Note: the PDK is modified. The flow below ran on ASAP7 with modified .lib files, in which the cells' delays, pin capacitances and power were randomly rescaled. The results are therefore not those of the original ASAP7. The other PDK files (.lef, .gds, wire RC) are unchanged.

### src/rtl/keypad_code_collector_pkg.sv
// rtl/keypad_code_collector_pkg.sv - shared keypad key map and code-width parameters
package keypad_code_collector_pkg;

    localparam logic [3:0] KEY_BACKSPACE = 4'hA;
    localparam logic [3:0] KEY_CLEAR     = 4'hB;
    localparam logic [3:0] KEY_ENTER     = 4'hC;
    localparam int         CODE_DIGITS   = 4;

    function automatic logic is_digit(input logic [3:0] key);
        return key <= 4'h9;
    endfunction

endpackage

### src/rtl/entry_timeout_timer.sv
// rtl/entry_timeout_timer.sv - inactivity counter that flags a stale partial entry
module entry_timeout_timer #(
    parameter int TIMEOUT_CYCLES = 1000
) (
    input  logic clk,
    input  logic rst_n,
    input  logic restart,
    input  logic enable,
    output logic expired
);

    localparam int              W    = $clog2(TIMEOUT_CYCLES);
    localparam logic [W-1:0]    LAST = W'(TIMEOUT_CYCLES - 1);

    logic [W-1:0] count;

    // A restart on the expiry cycle suppresses the strobe: the key wins.
    assign expired = enable && !restart && (count == LAST);

    always_ff @(posedge clk or negedge rst_n) begin
        if (!rst_n) begin
            count <= '0;
        end else if (restart || !enable || (count == LAST)) begin
            count <= '0;
        end else begin
            count <= count + W'(1);
        end
    end

endmodule

### src/rtl/keypad_code_collector.sv
// rtl/keypad_code_collector.sv - assembles keypad digits into a 4-digit code with enter/backspace/clear/timeout
module keypad_code_collector #(
    parameter int TIMEOUT_CYCLES = 1000
) (
    input  logic        clk,
    input  logic        rst_n,
    input  logic        key_valid,
    input  logic [3:0]  key_code,
    output logic [15:0] code_out,
    output logic        code_ready,
    output logic [2:0]  digit_count,
    output logic        entry_error,
    output logic        timeout
);

    import keypad_code_collector_pkg::*;

    typedef enum logic [1:0] {
        S_IDLE,
        S_COLLECT,
        S_FULL,
        S_EMIT
    } state_t;

    localparam logic [2:0] FULL_COUNT = 3'(CODE_DIGITS);

    function automatic state_t state_for(input logic [2:0] n);
        if (n == 3'd0)       return S_IDLE;
        if (n == FULL_COUNT) return S_FULL;
        return S_COLLECT;
    endfunction

    state_t      state, state_n;
    logic [15:0] code_n;
    logic [2:0]  count_n;
    logic        ready_n, error_n, timeout_n;
    logic        key_live, restart, enable, expired;

    // Keys 0xD-0xF and anything arriving during EMIT never touch the timer.
    assign key_live = key_valid && (key_code <= KEY_ENTER) && (state != S_EMIT);
    assign restart  = key_live;
    assign enable   = (state == S_COLLECT) || (state == S_FULL);

    entry_timeout_timer #(
        .TIMEOUT_CYCLES(TIMEOUT_CYCLES)
    ) u_timer (
        .clk    (clk),
        .rst_n  (rst_n),
        .restart(restart),
        .enable (enable),
        .expired(expired)
    );

    always_comb begin
        state_n   = state;
        code_n    = code_out;
        count_n   = digit_count;
        ready_n   = 1'b0;
        error_n   = 1'b0;
        timeout_n = 1'b0;

        if (state == S_EMIT) begin
            state_n = S_IDLE;
            code_n  = '0;
            count_n = '0;
        end else if (key_live) begin
            if (is_digit(key_code)) begin
                if (digit_count == FULL_COUNT) begin
                    error_n = 1'b1;
                end else begin
                    code_n  = {code_out[11:0], key_code};
                    count_n = digit_count + 3'd1;
                end
            end else if (key_code == KEY_BACKSPACE) begin
                if (digit_count != 3'd0) begin
                    code_n  = {4'h0, code_out[15:4]};
                    count_n = digit_count - 3'd1;
                end
            end else if (key_code == KEY_CLEAR) begin
                code_n  = '0;
                count_n = '0;
            end else begin
                if (digit_count == FULL_COUNT) begin
                    ready_n = 1'b1;
                end else begin
                    error_n = 1'b1;
                    code_n  = '0;
                    count_n = '0;
                end
            end
            state_n = ready_n ? S_EMIT : state_for(count_n);
        end else if (expired) begin
            state_n   = S_IDLE;
            code_n    = '0;
            count_n   = '0;
            timeout_n = 1'b1;
        end
    end

    always_ff @(posedge clk or negedge rst_n) begin
        if (!rst_n) begin
            state       <= S_IDLE;
            code_out    <= '0;
            digit_count <= '0;
            code_ready  <= 1'b0;
            entry_error <= 1'b0;
            timeout     <= 1'b0;
        end else begin
            state       <= state_n;
            code_out    <= code_n;
            digit_count <= count_n;
            code_ready  <= ready_n;
            entry_error <= error_n;
            timeout     <= timeout_n;
        end
    end

endmodule

### config.mk
export PLATFORM = asap7
export DESIGN_NAME = keypad_code_collector
export DESIGN_NICKNAME = d
export VERILOG_FILES = /design/src/rtl/keypad_code_collector_pkg.sv /design/src/rtl/entry_timeout_timer.sv /design/src/rtl/keypad_code_collector.sv
export SDC_FILE = /design/constraint.sdc
export NUM_CORES = 1
export LEC_CHECK = 0
export BUFFER_PORTS_ARGS = -buffer_cell BUFx2_ASAP7_75t_R
export CORE_UTILIZATION = 45
export CORNER = TC
export CTS_CLUSTER_DIAMETER = 40
export CTS_CLUSTER_SIZE = 14
export DETAILED_ROUTE_END_ITERATION = 10
export PLACE_DENSITY = 0.67
export REMOVE_ABC_BUFFERS = 1
export SLEW_MARGIN = 5
export SYNTH_ARGS = -nofsm -noshare
export SYNTH_HDL_FRONTEND = slang
export SYNTH_SLANG_ARGS = --single-unit
export TC_NLDM_LIB_FILES = /design/modified/asap7sc7p5t_AO_RVT_TT_nldm_211120.lib /design/modified/asap7sc7p5t_INVBUF_RVT_TT_nldm_220122.lib /design/modified/asap7sc7p5t_OA_RVT_TT_nldm_211120.lib /design/modified/asap7sc7p5t_SIMPLE_RVT_TT_nldm_211120.lib /design/modified/asap7sc7p5t_SEQ_RVT_TT_nldm_220123.lib
export TNS_END_PERCENT = 1
### constraint.sdc
# times in ps, capacitances in fF
create_clock -name clk -period 440 [get_ports clk]
set_input_delay 88 -clock clk [delete_from_list [all_inputs] [get_ports clk]]
set_output_delay 88 -clock clk [all_outputs]
set_load 0.5 [all_outputs]
### asap7_excerpts/config.mk
# From asap7/config.mk (excerpt)
# A value set with ?= is a default, which the design's own settings replace.
export DONT_USE_CELLS          = *x1p*_ASAP7* *xp*_ASAP7*
export DONT_USE_CELLS          += SDF* ICG*
export PLACE_DENSITY ?= 0.60
export MIN_ROUTING_LAYER       ?= M2
export MIN_CLK_ROUTING_LAYER   ?= M4
export MAX_ROUTING_LAYER       ?= M7
### asap7_excerpts/tech.lef
# From asap7/lef/asap7_tech_1x_201209.lef (excerpt)
LAYER M2
  TYPE ROUTING ;
  DIRECTION HORIZONTAL ;
  WIDTH 0.018 ;
  PITCH 0.045 0.036 ;
END M2
LAYER M3
  TYPE ROUTING ;
  DIRECTION VERTICAL ;
  PITCH 0.036 ;
  WIDTH 0.018 ;
END M3
LAYER M4
  TYPE ROUTING ;
  DIRECTION HORIZONTAL ;
  PITCH 0.048 ;
  WIDTH 0.024 ;
END M4
LAYER M5
  TYPE ROUTING ;
  DIRECTION VERTICAL ;
  PITCH 0.048 ;
  WIDTH 0.024 ;
END M5
LAYER M6
  TYPE ROUTING ;
  DIRECTION HORIZONTAL ;
  PITCH 0.064 ;
  WIDTH 0.032 ;
END M6
LAYER M7
  TYPE ROUTING ;
  DIRECTION VERTICAL ;
  PITCH 0.064 ;
  WIDTH 0.032 ;
  TYPE ROUTING ;
  DIRECTION VERTICAL ;
END M7
# From asap7/lef/asap7sc7p5t_28_R_1x_220121a.lef (excerpt)
SITE asap7sc7p5t
  CLASS CORE ;
  SIZE 0.054 BY 0.270 ;
END asap7sc7p5t
### asap7_excerpts/setRC.tcl
# From asap7/setRC.tcl (excerpt)
# Resistance in kohm and capacitance in fF, per um of wire. Final timing uses extracted values instead.
set_layer_rc -layer M2 -resistance 4.62311E-02 -capacitance 1.84542E-01
set_layer_rc -layer M3 -resistance 3.63251E-02 -capacitance 1.53955E-01
set_layer_rc -layer M4 -resistance 2.03083E-02 -capacitance 1.89434E-01
set_layer_rc -layer M5 -resistance 1.93005E-02 -capacitance 1.71593E-01
set_layer_rc -layer M6 -resistance 1.18619E-02 -capacitance 1.76146E-01
set_layer_rc -layer M7 -resistance 1.25311E-02 -capacitance 1.47030E-01
set_wire_rc -signal -resistance 3.23151E-02 -capacitance 1.73323E-01
set_wire_rc -clock -resistance 5.13971E-02 -capacitance 1.44549E-01
### asap7_excerpts/modified/cells.lib
/* modified .lib (not the original values) */
/* Excerpt of the modified library that the flow read. Cells: for some kinds of gate, the type with
   the most instances after synthesis of the first run. It also covers part of the worst setup path
   after synthesis of the first run. Delay tables are given for some arcs of that path, cut to the
   rows and columns near its slews and loads. Of an arc's conditions, only those that set its delay
   on the path are kept. The other tables are samples, cut to their first index points. Units and
   nominal conditions, the same in each file, are given once. Everything else is left out. */
/* /design/modified/asap7sc7p5t_AO_RVT_TT_nldm_211120.lib (modified) */
library (asap7sc7p5t_AO_RVT_TT_nldm_211120) {
  delay_model : table_lookup;
  capacitive_load_unit (1,ff);
  leakage_power_unit : "1pW";
  time_unit : "1ps";
  voltage_unit : "1V";
  input_threshold_pct_fall : 50;
  input_threshold_pct_rise : 50;
  nom_voltage : 0.7;
  output_threshold_pct_fall : 50;
  output_threshold_pct_rise : 50;
  slew_lower_threshold_pct_fall : 10;
  slew_lower_threshold_pct_rise : 10;
  slew_upper_threshold_pct_fall : 90;
  slew_upper_threshold_pct_rise : 90;
  lu_table_template (delay_template_7x7_x1) {
    variable_1 : input_net_transition;
    variable_2 : total_output_net_capacitance;
  }
  power_lut_template (power_template_7x7_x1) {
    variable_1 : input_transition_time;
    variable_2 : total_output_net_capacitance;
  }
  cell (AO22x2_ASAP7_75t_R) {
    area : 0.1458;
    pin (Y) {
      direction : output;
      function : "(A1 * A2) + (B1 * B2)";
      timing () {
        related_pin : "A2";
        timing_sense : positive_unate;
        timing_type : combinational;
        when : "(A1 * !B1 * B2)";
        cell_rise (delay_template_7x7_x1) {
          index_1 ("5, 10, 20");
          index_2 ("1.44, 2.88");
          values ( \
            "28.3431, 33.2", \
            "30.2635, 35.1141", \
            "34.4815, 39.3197" \
          );
        }
      }
    }
    pin (A1) {
      direction : input;
      capacitance : 0.5255;
    }
    pin (A2) {
      direction : input;
      capacitance : 0.575438;
    }
    pin (B1) {
      direction : input;
      capacitance : 0.562492;
    }
    pin (B2) {
      direction : input;
      capacitance : 0.602438;
    }
  }
  cell (AO32x1_ASAP7_75t_R) {
    area : 0.11664;
    leakage_power () {
      value : 92.7794;
    }
    pin (Y) {
      direction : output;
      function : "(A1 * A2 * A3) + (B1 * B2)";
      internal_power () {
        related_pin : "B2";
        when : "(!A1 * !A2 * !A3 * B1)";
        rise_power (power_template_7x7_x1) {
          index_1 ("5, 10");
          index_2 ("0.72, 1.44");
          values ( \
            "0.114034, 0.118169", \
            "0.111232, 0.11532" \
          );
        }
      }
    }
    pin (A1) {
      direction : input;
      capacitance : 0.517471;
    }
    pin (A2) {
      direction : input;
      capacitance : 0.429378;
    }
    pin (A3) {
      direction : input;
      capacitance : 0.479287;
    }
    pin (B1) {
      direction : input;
      capacitance : 0.456343;
    }
    pin (B2) {
      direction : input;
      capacitance : 0.413167;
    }
  }
}
/* /design/modified/asap7sc7p5t_INVBUF_RVT_TT_nldm_220122.lib (modified) */
library (asap7sc7p5t_INVBUF_RVT_TT_nldm_211120) {
  lu_table_template (delay_template_7x7_x1) {
    variable_1 : input_net_transition;
    variable_2 : total_output_net_capacitance;
  }
  power_lut_template (power_template_7x7_x1) {
    variable_1 : input_transition_time;
    variable_2 : total_output_net_capacitance;
  }
  cell (BUFx2_ASAP7_75t_R) {
    area : 0.0729;
    leakage_power () {
      value : 98.2267;
    }
    pin (Y) {
      direction : output;
      function : "A";
    }
    pin (A) {
      direction : input;
      capacitance : 0.518251;
    }
  }
  cell (BUFx6f_ASAP7_75t_R) {
    area : 0.1458;
    pin (Y) {
      direction : output;
      function : "A";
      timing () {
        related_pin : "A";
        timing_sense : positive_unate;
        timing_type : combinational;
        cell_rise (delay_template_7x7_x1) {
          index_1 ("5, 10, 20");
          index_2 ("2.88, 5.76");
          values ( \
            "20.5645, 23.9546", \
            "22.9879, 26.371", \
            "27.6157, 30.9851" \
          );
        }
      }
    }
    pin (A) {
      direction : input;
      capacitance : 1.16678;
    }
  }
  cell (INVx1_ASAP7_75t_R) {
    area : 0.04374;
    leakage_power () {
      value : 39.3923;
    }
    pin (Y) {
      direction : output;
      function : "!A";
      timing () {
        related_pin : "A";
        timing_sense : negative_unate;
        timing_type : combinational;
        cell_rise (delay_template_7x7_x1) {
          index_1 ("5, 10, 20");
          index_2 ("0.72, 1.44");
          values ( \
            "6.35458, 9.05395", \
            "8.00341, 10.6866", \
            "10.6657, 14.0471" \
          );
        }
      }
      internal_power () {
        related_pin : "A";
        rise_power (power_template_7x7_x1) {
          index_1 ("5, 10, 20");
          index_2 ("0.72, 1.44, 2.88");
          values ( \
            "0.18358, 0.188383, 0.191628", \
            "0.175518, 0.180049, 0.181437", \
            "0.172691, 0.175556, 0.18125" \
          );
        }
      }
    }
    pin (A) {
      direction : input;
      capacitance : 0.526939;
    }
  }
}
/* /design/modified/asap7sc7p5t_OA_RVT_TT_nldm_211120.lib (modified) */
library (asap7sc7p5t_OA_RVT_TT_nldm_211120) {
  lu_table_template (delay_template_7x7_x1) {
    variable_1 : input_net_transition;
    variable_2 : total_output_net_capacitance;
  }
  cell (OA211x2_ASAP7_75t_R) {
    area : 0.11664;
    pin (Y) {
      direction : output;
      function : "(A1 * B * C) + (A2 * B * C)";
      timing () {
        related_pin : "B";
        timing_sense : positive_unate;
        timing_type : combinational;
        when : "(A1 * !A2 * C)";
        cell_rise (delay_template_7x7_x1) {
          index_1 ("10, 20, 40, 80");
          index_2 ("1.44, 2.88");
          values ( \
            "31.2572, 35.8548", \
            "33.9121, 38.5075", \
            "39.1555, 43.6662", \
            "46.5383, 51.2777" \
          );
        }
      }
      timing () {
        related_pin : "C";
        timing_sense : positive_unate;
        timing_type : combinational;
        when : "(A1 * A2 * B)";
        cell_fall (delay_template_7x7_x1) {
          index_1 ("10, 20");
          index_2 ("1.44, 2.88");
          values ( \
            "42.8992, 47.4263", \
            "46.7354, 51.2577" \
          );
        }
      }
    }
    pin (A1) {
      direction : input;
      capacitance : 0.405116;
    }
    pin (A2) {
      direction : input;
      capacitance : 0.429034;
    }
    pin (B) {
      direction : input;
      capacitance : 0.326864;
    }
    pin (C) {
      direction : input;
      capacitance : 0.335697;
    }
  }
  cell (OAI21x1_ASAP7_75t_R) {
    area : 0.11664;
    leakage_power () {
      value : 54.6332;
    }
    pin (Y) {
      direction : output;
      function : "(!A1 * !A2) + (!B)";
    }
    pin (A1) {
      direction : input;
      capacitance : 0.923292;
    }
    pin (A2) {
      direction : input;
      capacitance : 0.790573;
    }
    pin (B) {
      direction : input;
      capacitance : 1.03807;
    }
  }
}
/* /design/modified/asap7sc7p5t_SIMPLE_RVT_TT_nldm_211120.lib (modified) */
library (asap7sc7p5t_SIMPLE_RVT_TT_nldm_211120) {
  lu_table_template (delay_template_7x7_x1) {
    variable_1 : input_net_transition;
    variable_2 : total_output_net_capacitance;
  }
  cell (AND3x1_ASAP7_75t_R) {
    area : 0.08748;
    leakage_power () {
      value : 69.5244;
    }
    pin (Y) {
      direction : output;
      function : "(A * B * C)";
      timing () {
        related_pin : "A";
        timing_sense : positive_unate;
        timing_type : combinational;
        cell_rise (delay_template_7x7_x1) {
          index_1 ("5, 10, 20");
          index_2 ("0.72, 1.44");
          values ( \
            "16.8655, 19.7779", \
            "17.8632, 20.8121", \
            "20.0701, 22.9342" \
          );
        }
      }
    }
    pin (A) {
      direction : input;
      capacitance : 0.607448;
    }
    pin (B) {
      direction : input;
      capacitance : 0.569605;
    }
    pin (C) {
      direction : input;
      capacitance : 0.568859;
    }
  }
  cell (MAJx2_ASAP7_75t_R) {
    area : 0.13122;
    leakage_power () {
      value : 165.178;
    }
    pin (Y) {
      direction : output;
      function : "(A * B) + (A * C) + (B * C)";
      timing () {
        related_pin : "A";
        timing_sense : positive_unate;
        timing_type : combinational;
        cell_rise (delay_template_7x7_x1) {
          index_1 ("5, 10, 20");
          index_2 ("1.44, 2.88, 5.76");
          values ( \
            "17.6633, 20.7976, 26.1193", \
            "18.8656, 21.9937, 27.3152", \
            "21.5022, 24.618, 29.9389" \
          );
        }
      }
    }
    pin (A) {
      direction : input;
      capacitance : 0.519928;
    }
    pin (B) {
      direction : input;
      capacitance : 0.981108;
    }
    pin (C) {
      direction : input;
      capacitance : 0.834339;
    }
  }
  cell (NAND2x1_ASAP7_75t_R) {
    area : 0.08748;
    leakage_power () {
      value : 52.0042;
    }
    pin (Y) {
      direction : output;
      function : "(!A) + (!B)";
      timing () {
        related_pin : "A";
        timing_sense : negative_unate;
        timing_type : combinational;
        cell_rise (delay_template_7x7_x1) {
          index_1 ("5, 10");
          index_2 ("0.72, 1.44");
          values ( \
            "8.30168, 10.673", \
            "9.674, 12.1232" \
          );
        }
      }
    }
    pin (A) {
      direction : input;
      capacitance : 0.752539;
    }
    pin (B) {
      direction : input;
      capacitance : 0.752652;
    }
  }
  cell (NOR2x1_ASAP7_75t_R) {
    area : 0.08748;
    leakage_power () {
      value : 39.3901;
    }
    pin (Y) {
      direction : output;
      function : "(!A * !B)";
    }
    pin (A) {
      direction : input;
      capacitance : 0.710966;
    }
    pin (B) {
      direction : input;
      capacitance : 0.722198;
    }
  }
  cell (NOR3x2_ASAP7_75t_R) {
    area : 0.2916;
    pin (Y) {
      direction : output;
      function : "(!A * !B * !C)";
      timing () {
        related_pin : "B";
        timing_sense : negative_unate;
        timing_type : combinational;
        cell_rise (delay_template_7x7_x1) {
          index_1 ("20, 40");
          index_2 ("2.88, 5.76, 11.52");
          values ( \
            "18.6342, 24.459, 35.8973", \
            "22.4083, 29.201, 41.0278" \
          );
        }
      }
    }
    pin (A) {
      direction : input;
      capacitance : 1.89062;
    }
    pin (B) {
      direction : input;
      capacitance : 1.84894;
    }
    pin (C) {
      direction : input;
      capacitance : 1.70562;
    }
  }
  cell (OR5x1_ASAP7_75t_R) {
    area : 0.11664;
    leakage_power () {
      value : 33.8017;
    }
    pin (Y) {
      direction : output;
      function : "(A) + (B) + (C) + (D) + (E)";
      timing () {
        related_pin : "A";
        timing_sense : positive_unate;
        timing_type : combinational;
        cell_rise (delay_template_7x7_x1) {
          index_1 ("5, 10");
          index_2 ("0.72, 1.44, 2.88");
          values ( \
            "18.8571, 22.5469, 29.3235", \
            "20.8311, 24.4918, 31.2484" \
          );
        }
      }
    }
    pin (A) {
      direction : input;
      capacitance : 0.459828;
    }
    pin (B) {
      direction : input;
      capacitance : 0.418004;
    }
    pin (C) {
      direction : input;
      capacitance : 0.416525;
    }
    pin (D) {
      direction : input;
      capacitance : 0.417086;
    }
    pin (E) {
      direction : input;
      capacitance : 0.45029;
    }
  }
  cell (TIEHIx1_ASAP7_75t_R) {
    area : 0.04374;
    leakage_power () {
      value : 0.745308;
    }
    pin (H) {
      direction : output;
      function : "1";
    }
  }
  cell (XOR2x2_ASAP7_75t_R) {
    area : 0.16038;
    leakage_power () {
      value : 145.97;
    }
    pin (Y) {
      direction : output;
      function : "(A * !B) + (!A * B)";
      timing () {
        related_pin : "A";
        timing_sense : positive_unate;
        timing_type : combinational;
        when : "!B";
        cell_rise (delay_template_7x7_x1) {
          index_1 ("5, 10");
          index_2 ("1.44, 2.88, 5.76");
          values ( \
            "19.2618, 22.5285, 28.1271", \
            "20.2705, 23.5349, 29.1334" \
          );
        }
      }
    }
    pin (A) {
      direction : input;
      capacitance : 0.663003;
    }
    pin (B) {
      direction : input;
      capacitance : 0.699862;
    }
  }
}
/* /design/modified/asap7sc7p5t_SEQ_RVT_TT_nldm_220123.lib (modified) */
library (asap7sc7p5t_SEQ_RVT_TT_nldm_220123) {
  lu_table_template (delay_template_7x7) {
    variable_1 : input_net_transition;
    variable_2 : total_output_net_capacitance;
  }
  power_lut_template (passive_power_template_7x1) {
    variable_1 : input_transition_time;
  }
  cell (DFFASRHQNx1_ASAP7_75t_R) {
    area : 0.37908;
    leakage_power () {
      value : 158.705;
    }
    pin (QN) {
      direction : output;
      function : "IQN";
      timing () {
        related_pin : "CLK";
        timing_sense : non_unate;
        timing_type : rising_edge;
        cell_rise (delay_template_7x7) {
          index_1 ("5, 10, 20");
          index_2 ("0.72, 1.44, 2.88");
          values ( \
            "61.5432, 67.7671, 78.0019", \
            "63.6128, 69.8347, 80.0765", \
            "67.6393, 73.882, 84.1127" \
          );
        }
      }
    }
    pin (CLK) {
      direction : input;
      capacitance : 0.333287;
      internal_power () {
        when : "(!D * !RESETN * !SETN * !QN)";
        rise_power (passive_power_template_7x1) {
          index_1 ("5, 10");
          values ( \
            "0.218951, 0.216569" \
          );
        }
      }
    }
    pin (D) {
      direction : input;
      capacitance : 0.404409;
    }
    pin (RESETN) {
      direction : input;
      capacitance : 0.532649;
    }
    pin (SETN) {
      direction : input;
      capacitance : 0.777204;
    }
    ff (IQN,IQNN) {
      clear : "!SETN";
      clocked_on : "CLK";
      next_state : "!D";
      preset : "!RESETN";
    }
  }
}
Results with the modified .lib:
# The excerpt's cells in the synthesized netlist of the first run
synth_cell_usage:
  columns: ["lib_cell", "count", "total_area_um2"]
  rows:
  - ["DFFASRHQNx1", 34, 12.889]
  - ["INVx1", 30, 1.312]
  - ["AO32x1", 12, 1.400]
  - ["AND3x1", 12, 1.050]
  - ["AO22x2", 10, 1.458]
  - ["OAI21x1", 10, 1.166]
  - ["NAND2x1", 10, 0.875]
  - ["BUFx2", 8, 0.583]
  - ["OR5x1", 6, 0.700]
  - ["BUFx6f", 4, 0.583]
  - ["OA211x2", 4, 0.467]
  - ["XOR2x2", 3, 0.481]
  - ["NOR2x1", 3, 0.262]
  - ["NOR3x2", 1, 0.292]
  - ["MAJx2", 1, 0.131]
  - ["TIEHIx1", 1, 0.044]
  - ["types not in the excerpt (15)", 46, 4.768]
  - ["all cells", 195, 28.460]

# Worst setup path after synthesis of the first run, arc by arc
# OpenSTA, ideal clock, no wires.
synth_launch:
  path_kind: "in2reg"
  input_arrival_ps: 88.0
synth_path_arcs:
  columns: ["lib_cell", "pins", "edges", "input_slew_ps", "fanout", "output_load_fF", "cell_delay_ps"]
  rows:
  - ["BUFx6f", "A -> Y", "fall -> fall", 0.0, 10, 5.79, 22.8]
  - ["OA211x2", "C -> Y", "fall -> fall", 15.8, 2, 2.31, 47.9]
  - ["NOR3x2", "B -> Y", "fall -> rise", 20.6, 8, 3.58, 20.2]
  - ["OA211x2", "B -> Y", "rise -> rise", 26.2, 1, 1.17, 34.7]
  - ["BUFx6f", "A -> Y", "rise -> rise", 14.7, 8, 4.46, 27.0]
  - ["AO21x1", "B -> Y", "rise -> rise", 15.4, 1, 1.17, 24.2]
  - ["BUFx6f", "A -> Y", "rise -> rise", 18.8, 10, 5.68, 30.3]
  - ["AO22x2", "A2 -> Y", "rise -> rise", 17.9, 1, 0.40, 30.1]
synth_capture:
  t_arrival_ps: 325.2
  t_required_ps: 415.5
  path_slack_ps: 90.4

Results with the modified .lib:
==> results of run 1 <==
cells by family (layout without fill, tap and decap cells):
logic type | Yosys count | after routing | share of synthesized area, %
adders and majority gates | 1 | 1 | 0.461
xor gates and xnor gates | 4 | 4 | 2.25
AOI/OAI and AO/OA | 56 | 56 | 23.9
buffers and inverters | 42 | 67 | 8.71
and+or+nand+nor | 57 | 57 | 19.3
other | 1 | 34 | 0.154
DFF | 34 | 34 | 45.3
flip-flops by register name, summed over array words and instances (netlist names):
name and cells:
u_timer.count 10, state 2, entry_error 1, timeout 1, code_out 16, code_ready 1
digit_count 3
cells in the mapped netlist (3+ instances only):
cell | number | area share, %
AND2x2 | 11 | 3.4
AND3x1 | 12 | 3.7
AO21x1 | 5 | 1.5
AO22x2 | 10 | 5.1
AO32x1 | 12 | 4.9
BUFx2 | 8 | 2.0
BUFx6f | 4 | 2.0
DFFASRHQNx1 | 34 | 45
INVx1 | 30 | 4.6
NAND2x1 | 10 | 3.1
NOR2x1 | 3 | 0.92
OA211x2 | 4 | 1.6
OA21x2 | 8 | 2.9
OAI21x1 | 10 | 4.1
OR2x2 | 3 | 0.92
OR3x1 | 5 | 1.5
OR4x1 | 3 | 1.1
OR5x1 | 6 | 2.5
XOR2x2 | 3 | 1.7
placed cells by master, fill, tap and decap left out:
| master | n |
|---|---|
| OA21x2 | 8 |
| BUFx2 | 33 |
| INVx3 | 1 |
| OR3x1 | 5 |
| MAJx2 | 1 |
| NOR2x1 | 3 |
| BUFx5 | 1 |
| OA211x2 | 4 |
| OAI21x1 | 10 |
| AND3x1 | 12 |
| XOR2x2 | 3 |
| NOR3x2 | 1 |
| OA22x2 | 2 |
| NAND2x1 | 10 |
| AO221x1 | 1 |
| OR4x1 | 3 |
| DFFASRHQNx1 | 34 |
| OR5x1 | 6 |
| BUFx3 | 1 |
| AOI21x1 | 2 |
| AO22x2 | 10 |
| INVx1 | 30 |
| OR2x2 | 3 |
| XNOR2x2 | 1 |
| AND2x2 | 11 |
| OA221x2 | 1 |
| TIEHIx1 | 34 |
| AO21x1 | 5 |
| OR2x4 | 1 |
| AND4x1 | 1 |
| AND4x2 | 1 |
| OAI22x1 | 1 |
| AO32x1 | 12 |
| INVx2 | 1 |
worst max-delay path, delay by kind of cell, from the launching register on:
kind | cells | cell delay, ps
AO/OA/AOI/OAI | 2 | 115
flip-flops | 1 | 97
adder cells (fa/ha/maj) | 1 | 34
AND/OR/NAND/NOR | 2 | 133
power groups by stage:
stage	Sequential (W)	Clock (W)	Combinational (W)
finish	0.0000914	0.0000482	0.000133
global route	0.0000935	0.0000524	0.000139
CTS	0.0000913	0.0000493	0.000133
detailed placement	0.0000934	0	0.000132
global placement	0.0000929	0	0.000132
floorplan	0.0000902	0	0.000100
routing by layer:
layer	track usage [%]	vias up	wire (µm)
M2	15.9	1147	205
M6	0	0	0
M3	13.6	123	261
M5	2.80	0	21
M4	2.44	24	50
M7	0	-	0
M1	-	768	-
metrics by stage:
step           utilization (%)  hold WS [ps]  setup slack [ps]  power (W)
2_1_floorplan                -          62.6              97.8   0.000190
3_3_place_gp              52.7          64.9              49.8   0.000225
3_5_place_dp              52.7          65.0              46.6   0.000226
4_1_cts                   53.7          37.6              61.1   0.000274
5_1_grt                   53.7          33.8              50.0   0.000285
6_report                  53.7          34.2              55.7   0.000272
final cells by class:
class | count | area share, %
Timing Repair Buffer | 29 | 6.42
Inverter | 30 | 3.96
Sequential cell | 34 | 38.9
Multi-Input combinational cell | 118 | 39.3
Clock buffer | 6 | 1.45
Tie cell | 34 | 4.48
Clock inverter | 2 | 0.396
Tap cell | 58 | 5.10
worst max path at each step:
| stage | start | endpoint | slack (ps) |
|---|---|---|---|
| 2_1_floorplan | u_timer.count[0]$_DFF_PN0_ | code_out[2]$_DFFE_PN0P_ | 98 |
| 3_3_place_gp | key_code[2] | code_out[9]$_DFFE_PN0P_ | 50 |
| 3_5_place_dp | key_code[2] | code_out[6]$_DFFE_PN0P_ | 47 |
| 4_1_cts | u_timer.count[0]$_DFF_PN0_ | code_out[2]$_DFFE_PN0P_ | 61 |
| 5_1_grt | u_timer.count[0]$_DFF_PN0_ | code_out[2]$_DFFE_PN0P_ | 50 |
| 6_report | u_timer.count[0]$_DFF_PN0_ | code_out[2]$_DFFE_PN0P_ | 56 |
==> results.json, run 1 <==
{
  "status": "completed",
  "synth_area_um2": 28.5,
  "required_ps": 509,
  "worstSetupEndpointType": "flop",
  "dp_hpwl_um": 397,
  "worst_pin_slew_ps": 163,
  "path_clk_slew_ps": 39,
  "h-tree-depth": 2,
  "clock-sinks": 34,
  "post_cts_resized": 0,
  "pin_count": 29,
  "rr_worst_depth": 5,
  "power_per_cell_area_nw_per_um2": 8210,
  "cpPeakStageDelay_ps": 97,
  "vdd_drop_max_uv": 1730,
  "synth.distinct_cells": 31,
  "clock-root-buffer": "BUFx2",
  "grt_max_degree": 35,
  "tritoncts": "built",
  "finClkSkew_ps": 5.67,
  "seq_area_um2": 12.9,
  "coreArea_um2": 61.7,
  "postCtsSetupBuffers": 0,
  "via_per_inst": 6.63,
  "cts_max_path_buffers": 2,
  "yosysWarningCount": 1,
  "n_antenna_cell": 0,
  "fillers": 332,
  "clock_latency_ps": 72,
  "dp.cells": 303,
  "path_cells": "OR5x1 -> OR5x1 -> MAJx2 -> AO21x1 -> AO22x2",
  "cap_violations": 0,
  "drv_slew": 0,
  "numCtsBuffers": 5,
  "stdcell_count": 311,
  "slew_headroom_pct": 49.2,
  "min_period_ps": 384,
  "netlist_instances": 195,
  "wirelength_um": 538,
  "syn_area_per_cell_um2": 0.146,
  "rows": 29,
  "leakage_nw": 13.3,
  "crit_arrival_ps": 453,
  "drt-initial-drc-count": 45,
  "power.switching_w": 0.000104,
  "avgRoutedWirePerCell_um": 1.73,
  "p_int_w": 0.000168,
  "hp-class": "input pin to asynchronous set/reset pin",
  "cp-start-kind": "flop",
  "p_comb_share_pct": 48.7,
  "multi_input_area_um2": 13.0,
  "final.setup.tns_ps": 0,
  "synth_seq_cells": 34,
  "drt_pass1_iterations": 2,
  "num_vias": 2062,
  "grt_pass1_vias": 1881,
  "numPortBuffers": 28,
  "fin_crit_sh_pct": 87.3,
  "async_flop_share_pct": 100,
  "gp_congestion": 0.544,
  "grt_usage_pct": 7.08,
  "slowest_stage": "DFFASRHQNx1",
  "post_dp_cell_area_um2": 32.6,
  "finalSetupViolCount": 0,
  "max_freq_ghz": 2.60,
  "r2r-start": "u_timer.count[0]$_DFF_PN0_",
  "drive_gt1_share_pct": 33.2,
  "netSwitchingFraction_pct": 38.2,
  "synthToLayoutAreaGrowth_pct": 16.5,
  "r2r_slack_ps": 56,
  "hold_viol": 0,
  "ys.flop_type": "DFFASRHQNx1",
  "seq_power_share_pct": 33.6,
  "die_x_um": 9.95,
  "crit_top_cell": "OR5x1",
  "rsz0062_at_grt": "no",
  "initial_utilization_pct": 46.1,
  "grt_pass1_wl_um": 899,
  "cts_hold_buf": 0,
  "worst-setup-path-type": "flop to flop",
  "fin_nets": 259,
  "power_frac_clock_pct": 17.7,
  "die_area_um2": 99.0,
  "route.detailed.drc": 0,
  "chipHeight_um": 9.95,
  "cp_max_fo": 10,
  "overflow": 0,
  "r2r-end": "code_out[2]$_DFFE_PN0P_",
  "design_area_um2": 33.2,
  "ys_seq_area_share_pct": 45.3,
  "ant_nets": 0
}
No activity file was read; power rests on OpenSTA's default activity.
==> run 2: changes to the inputs <==
--- a/config.mk
+++ b/config.mk
@@ -5,14 +5,15 @@
 export SDC_FILE = /design/constraint.sdc
 export NUM_CORES = 1
 export LEC_CHECK = 0
-export BUFFER_PORTS_ARGS = -buffer_cell BUFx2_ASAP7_75t_R
+export CELL_PAD_IN_SITES_DETAIL_PLACEMENT = 0
+export CELL_PAD_IN_SITES_GLOBAL_PLACEMENT = 1
 export CORE_UTILIZATION = 45
 export CORNER = TC
 export CTS_CLUSTER_DIAMETER = 40
 export CTS_CLUSTER_SIZE = 14
 export DETAILED_ROUTE_END_ITERATION = 10
-export PLACE_DENSITY = 0.67
-export REMOVE_ABC_BUFFERS = 1
+export DONT_BUFFER_PORTS = 1
+export PLACE_DENSITY = 0.75
 export SLEW_MARGIN = 5
 export SYNTH_ARGS = -nofsm -noshare
 export SYNTH_HDL_FRONTEND = slang
Results with the modified .lib:
==> results.json, run 2 (synthesis gave the netlist of run 1 again) <==
{
  "status": "completed",
  "chipHeight_um": 9.95,
  "rr_worst_depth": 5,
  "via_per_inst": 6.94,
  "final.setup.tns_ps": 0,
  "r2r_slack_ps": 64,
  "multi_input_area_um2": 13.0,
  "cpPeakStageDelay_ps": 95,
  "finClkSkew_ps": 6.08,
  "largestRegisters": "code_out x16, u_timer.count x10, digit_count x3",
  "dp_hpwl_um": 402,
  "drt-initial-drc-count": 23,
  "drt_pass1_iterations": 4,
  "path_clk_slew_ps": 39,
  "numPortBuffers": 0,
  "power_per_cell_area_nw_per_um2": 8090,
  "r2r-start": "u_timer.count[0]$_DFF_PN0_",
  "overflow": 0,
  "required_ps": 509,
  "min_period_ps": 376,
  "clock-root-buffer": "BUFx2",
  "fin_crit_sh_pct": 85.5,
  "whs_path_depth": 3,
  "p_int_w": 0.000156,
  "synthToLayoutAreaGrowth_pct": 10.1,
  "h-tree-depth": 2,
  "worst-setup-path-type": "flop to flop",
  "path_delay_family": "simple AND/OR/NAND/NOR gates",
  "fillers": 357,
  "worstSetupEndpointType": "flop",
  "largest-register": "code_out",
  "die_x_um": 9.95,
  "leakage_nw": 11.5,
  "cts_max_path_buffers": 2,
  "crit_arrival_ps": 446,
  "power.switching_w": 0.0000979,
  "whs_ps": 22.5,
  "grt_usage_pct": 7.02,
  "grt_max_degree": 35,
  "clock_latency_ps": 70,
  "p_comb_share_pct": 45.0,
  "seq_area_um2": 12.9,
  "drv_slew": 0,
  "initial_utilization_pct": 46.1,
  "crit_top_cell": "OR5x1",
  "power_frac_clock_pct": 19.1,
  "post_dp_cell_area_um2": 30.5,
  "crit_buf_inv": 0,
  "die_area_um2": 99.0,
  "grt_pass1_vias": 1796,
  "tritoncts": "built",
  "slew_headroom_pct": 52.9,
  "pin_count": 29,
  "clock-sinks": 34,
  "design_area_um2": 31.3,
  "ant_nets": 0,
  "cts_hold_buf": 1,
  "hold_viol": 0,
  "rows": 29,
  "most-common-layout-cells": "DFFASRHQNx1, TIEHIx1, INVx1, AND3x1, AO32x1",
  "hold_start": "key_code[1]",
  "postCtsSetupBuffers": 0,
  "rsz0062_at_grt": "no",
  "vdd_drop_max_uv": 1440,
  "coreArea_um2": 61.7,
  "worst_pin_slew_ps": 151,
  "max_freq_ghz": 2.66,
  "slowest_stage": "DFFASRHQNx1",
  "num_vias": 1985,
  "post_cts_resized": 0,
  "largest_reg_flops": 16,
  "seq_power_share_pct": 35.9,
  "numCtsBuffers": 5,
  "post-route-util_pct": 50.8,
  "grt_pass1_wl_um": 874,
  "gp_congestion": 0.552,
  "hp-class": "input pin to flop",
  "avgRoutedWirePerCell_um": 1.96,
  "drive_gt1_share_pct": 25.9,
  "fin_nets": 234,
  "cp_max_fo": 10,
  "cp-start-kind": "flop",
  "wirelength_um": 560,
  "worstHoldEndpoint": "code_out[1]$_DFFE_PN0P_",
  "finalSetupViolCount": 0,
  "cap_violations": 0,
  "route.detailed.drc": 0,
  "n_antenna_cell": 0,
  "path_cells": "OR5x1 -> OR5x1 -> MAJx2 -> AO21x1 -> AO22x2",
  "r2r-end": "code_out[2]$_DFFE_PN0P_",
  "netSwitchingFraction_pct": 38.6
}
## run 2: area by class of cell
cell class | instances | share of cell area, %
clock buffer | 7 | 1.77
clock inverter | 1 | 0.186
multi-input combinational | 118 | 41.6
tie | 34 | 4.74
inverter | 30 | 4.19
timing repair buffer | 4 | 0.977
tap | 58 | 5.40
sequential | 34 | 41.1
## run 2: metrics by stage
| stage | total power [W] | instances | setup slack, ps |
|---|---|---|---|
| after floorplan | 0.000199 | 228 | 90.4 |
| after global routing | 0.000264 | 286 | 56.8 |
| after global placement | 0.000205 | 275 | 75.6 |
| after CTS | 0.000255 | 284 | 64.8 |
| after detailed placement | 0.000206 | 275 | 70.3 |
| final | 0.000254 | 286 | 63.8 |
## run 2: per-layer routing
layer	GRT usage [%]	wire, µm	vias to the layer above
M7	0	0	-
M1	-	-	718
M2	14.6	204	1127
M4	2.81	50	20
M5	1.94	18	0
M6	0	0	0
M3	14.8	286	120
## run 2: tightest hold or removal path, cell delays in order
cell and delay (ps):
OAI21x1 5, OR4x1 18, OAI21x1 8
## run 2: power groups by stage
stage	clock, W	combinational [W]	sequential, W
finish	0.0000485	0.000114	0.0000909
global route	0.0000514	0.000120	0.0000921
CTS	0.0000491	0.000114	0.0000910
detailed placement	0	0.000113	0.0000928
global placement	0	0.000112	0.0000924
floorplan	0	0.000111	0.0000879
## run 2: worst max path at each step
stage	to	start	slack, ps	cells after the start
5_1_grt	code_out[2]$_DFFE_PN0P_	u_timer.count[0]$_DFF_PN0_	57	5
4_1_cts	code_out[2]$_DFFE_PN0P_	u_timer.count[0]$_DFF_PN0_	65	5
3_5_place_dp	code_out[2]$_DFFE_PN0P_	u_timer.count[0]$_DFF_PN0_	70	5
2_1_floorplan	code_out[0]$_DFFE_PN0P_	key_code[2]	90	8
6_report	code_out[2]$_DFFE_PN0P_	u_timer.count[0]$_DFF_PN0_	64	5
3_3_place_gp	code_out[2]$_DFFE_PN0P_	u_timer.count[0]$_DFF_PN0_	76	5
==> run 3: changes to the inputs <==
--- a/config.mk
+++ b/config.mk
@@ -7,6 +7,7 @@
 export LEC_CHECK = 0
 export CELL_PAD_IN_SITES_DETAIL_PLACEMENT = 0
 export CELL_PAD_IN_SITES_GLOBAL_PLACEMENT = 1
+export CORE_ASPECT_RATIO = 0.6
 export CORE_UTILIZATION = 45
 export CORNER = TC
 export CTS_CLUSTER_DIAMETER = 40
Results with the modified .lib:
==> results.json, run 3 (synthesis gave the netlist of run 1 again) <==
{
  "most-common-layout-cells": "DFFASRHQNx1, TIEHIx1, INVx1, AND3x1, AO32x1",
  "grt_pass1_wl_um": 890,
  "drive_gt1_share_pct": 24.9,
  "cp-start-kind": "flop",
  "fin_crit_sh_pct": 84.8,
  "avgRoutedWirePerCell_um": 2.10,
  "required_ps": 507,
  "postCtsSetupBuffers": 0,
  "overflow": 0,
  "coreArea_um2": 60.6,
  "gr-max-usage-layer": "M2",
  "cts_hold_buf": 1,
  "finClkSkew_ps": 5.31,
  "initial_utilization_pct": 46.9,
  "post-route-util_pct": 50.6,
  "dp.cells": 261,
  "clock-root-buffer": "BUFx2",
  "ant_nets": 0,
  "finalSetupViolCount": 0,
  "max_freq_ghz": 2.68,
  "seq_power_share_pct": 37.0,
  "clock-sinks": 34,
  "fillers": 324,
  "route.detailed.drc": 0,
  "power_per_cell_area_nw_per_um2": 8080,
  "post_cts_resized": 0,
  "cp_max_fo": 10,
  "worst_pin_slew_ps": 154,
  "synthToLayoutAreaGrowth_pct": 7.84,
  "power.switching_w": 0.0000968,
  "grt_usage_pct": 6.98,
  "die_area_um2": 100,
  "min_period_ps": 373,
  "via_per_inst": 7.51,
  "slew_headroom_pct": 51.9,
  "gp_congestion": 0.599,
  "largest_reg_flops": 16,
  "drt_pass1_iterations": 3,
  "vdd_drop_max_uv": 2500,
  "h-tree-depth": 2,
  "worst-setup-path-type": "flop to flop",
  "stdcell_count": 269,
  "hp-class": "input pin to flop",
  "grt.m2_usage_pct": 17.0,
  "path_clk_slew_ps": 32,
  "grt_max_degree": 35,
  "grt_pass1_vias": 1746,
  "dp_hpwl_um": 420,
  "largest-register": "code_out",
  "leakage_nw": 11.2,
  "wirelength_um": 564,
  "chipHeight_um": 8.16,
  "pin_count": 29,
  "p_comb_share_pct": 46.1,
  "n_antenna_cell": 0,
  "die_x_um": 12.3,
  "fin_nets": 232,
  "clock_latency_ps": 70,
  "largestRegisters": "code_out x16, u_timer.count x10, digit_count x3",
  "rows": 22,
  "tritoncts": "built",
  "gr-usage-m3_pct": 12.1,
  "numCtsBuffers": 5,
  "cap_violations": 0,
  "netSwitchingFraction_pct": 39.0,
  "hold_viol": 0,
  "cts_max_path_buffers": 2,
  "worstSetupEndpointType": "flop",
  "final.setup.tns_ps": 0,
  "p_int_w": 0.000151,
  "status": "completed",
  "numPortBuffers": 0,
  "power_frac_clock_pct": 16.9,
  "drv_slew": 0,
  "grt_use_m4_pct": 3.51,
  "crit_arrival_ps": 440,
  "num_vias": 2021,
  "drt-initial-drc-count": 54,
  "rsz0062_at_grt": "no"
}
-- run 3: cell count changes in the layout (fill, tap and decap cells not counted) --
cell and change:
BUFx5 -1, BUFx2 -1, INVx2 -1
-- run 3: worst paths after layout --
kind,from,endpoint,slack [ps],depth (start not counted)
worst max-delay path,u_timer.count[0]$_DFF_PN0_,code_out[2]$_DFFE_PN0P_,67,5
worst min-delay path,key_code[3],code_ready$_DFF_PN0_,9,1
worst max register to register,u_timer.count[0]$_DFF_PN0_,code_out[2]$_DFFE_PN0P_,67,5
worst min register to register,code_out[1]$_DFFE_PN0P_,code_out[1]$_DFFE_PN0P_,63,1
max in group asynchronous,rst_n,code_out[15]$_DFFE_PN0P_,366,1
min in group asynchronous,rst_n,code_out[5]$_DFFE_PN0P_,38,1
-- run 3: layout make-up --
type,count,area [µm²],area share [%]
Clock buffer,7,0.510,1.66
Inverter,30,1.31,4.28
Multi-Input combinational cell,118,13.0,42.5
Sequential cell,34,12.9,42.0
Tap cell,44,1.28,4.18
Tie cell,34,1.49,4.85
Timing Repair Buffer,2,0.160,0.523
-- run 3: worst max-delay path, stage by stage (launching register included) --
cell and delay (ps):
DFFASRHQNx1 94, OR5x1 64, OR5x1 66, MAJx2 32
AO21x1 58, AO22x2 55
-- run 3: power by group through the flow --
stage / logic (W) / clock network [W] / registers [W]
2_1_floorplan: 0.000111 / 0 / 0.0000879
3_3_place_gp: 0.000111 / 0 / 0.0000927
3_5_place_dp: 0.000113 / 0 / 0.0000929
6_report: 0.000114 / 0.0000420 / 0.0000918
4_1_cts: 0.000114 / 0.0000427 / 0.0000914
5_1_grt: 0.000120 / 0.0000458 / 0.0000928
-- run 3: metal layers --
layer	vias to the layer above	routed length, µm
M7	-	0
M6	0	0
M5	0	17
M4	21	68
M3	165	241
M2	1122	236
M1	713	-
-- run 3: metrics by stage --
stage	hold slack [ps]	worst slack [ps]	cell area [µm²]	total power, W
2_1_floorplan	62.6	90.4	29.9	0.000199
3_3_place_gp	63.1	78.0	30.1	0.000204
3_5_place_dp	63.1	72.6	30.1	0.000206
4_1_cts	6.86	68.7	30.7	0.000248
5_1_grt	1.46	60.2	30.7	0.000259
6_report	8.87	67.0	30.7	0.000248
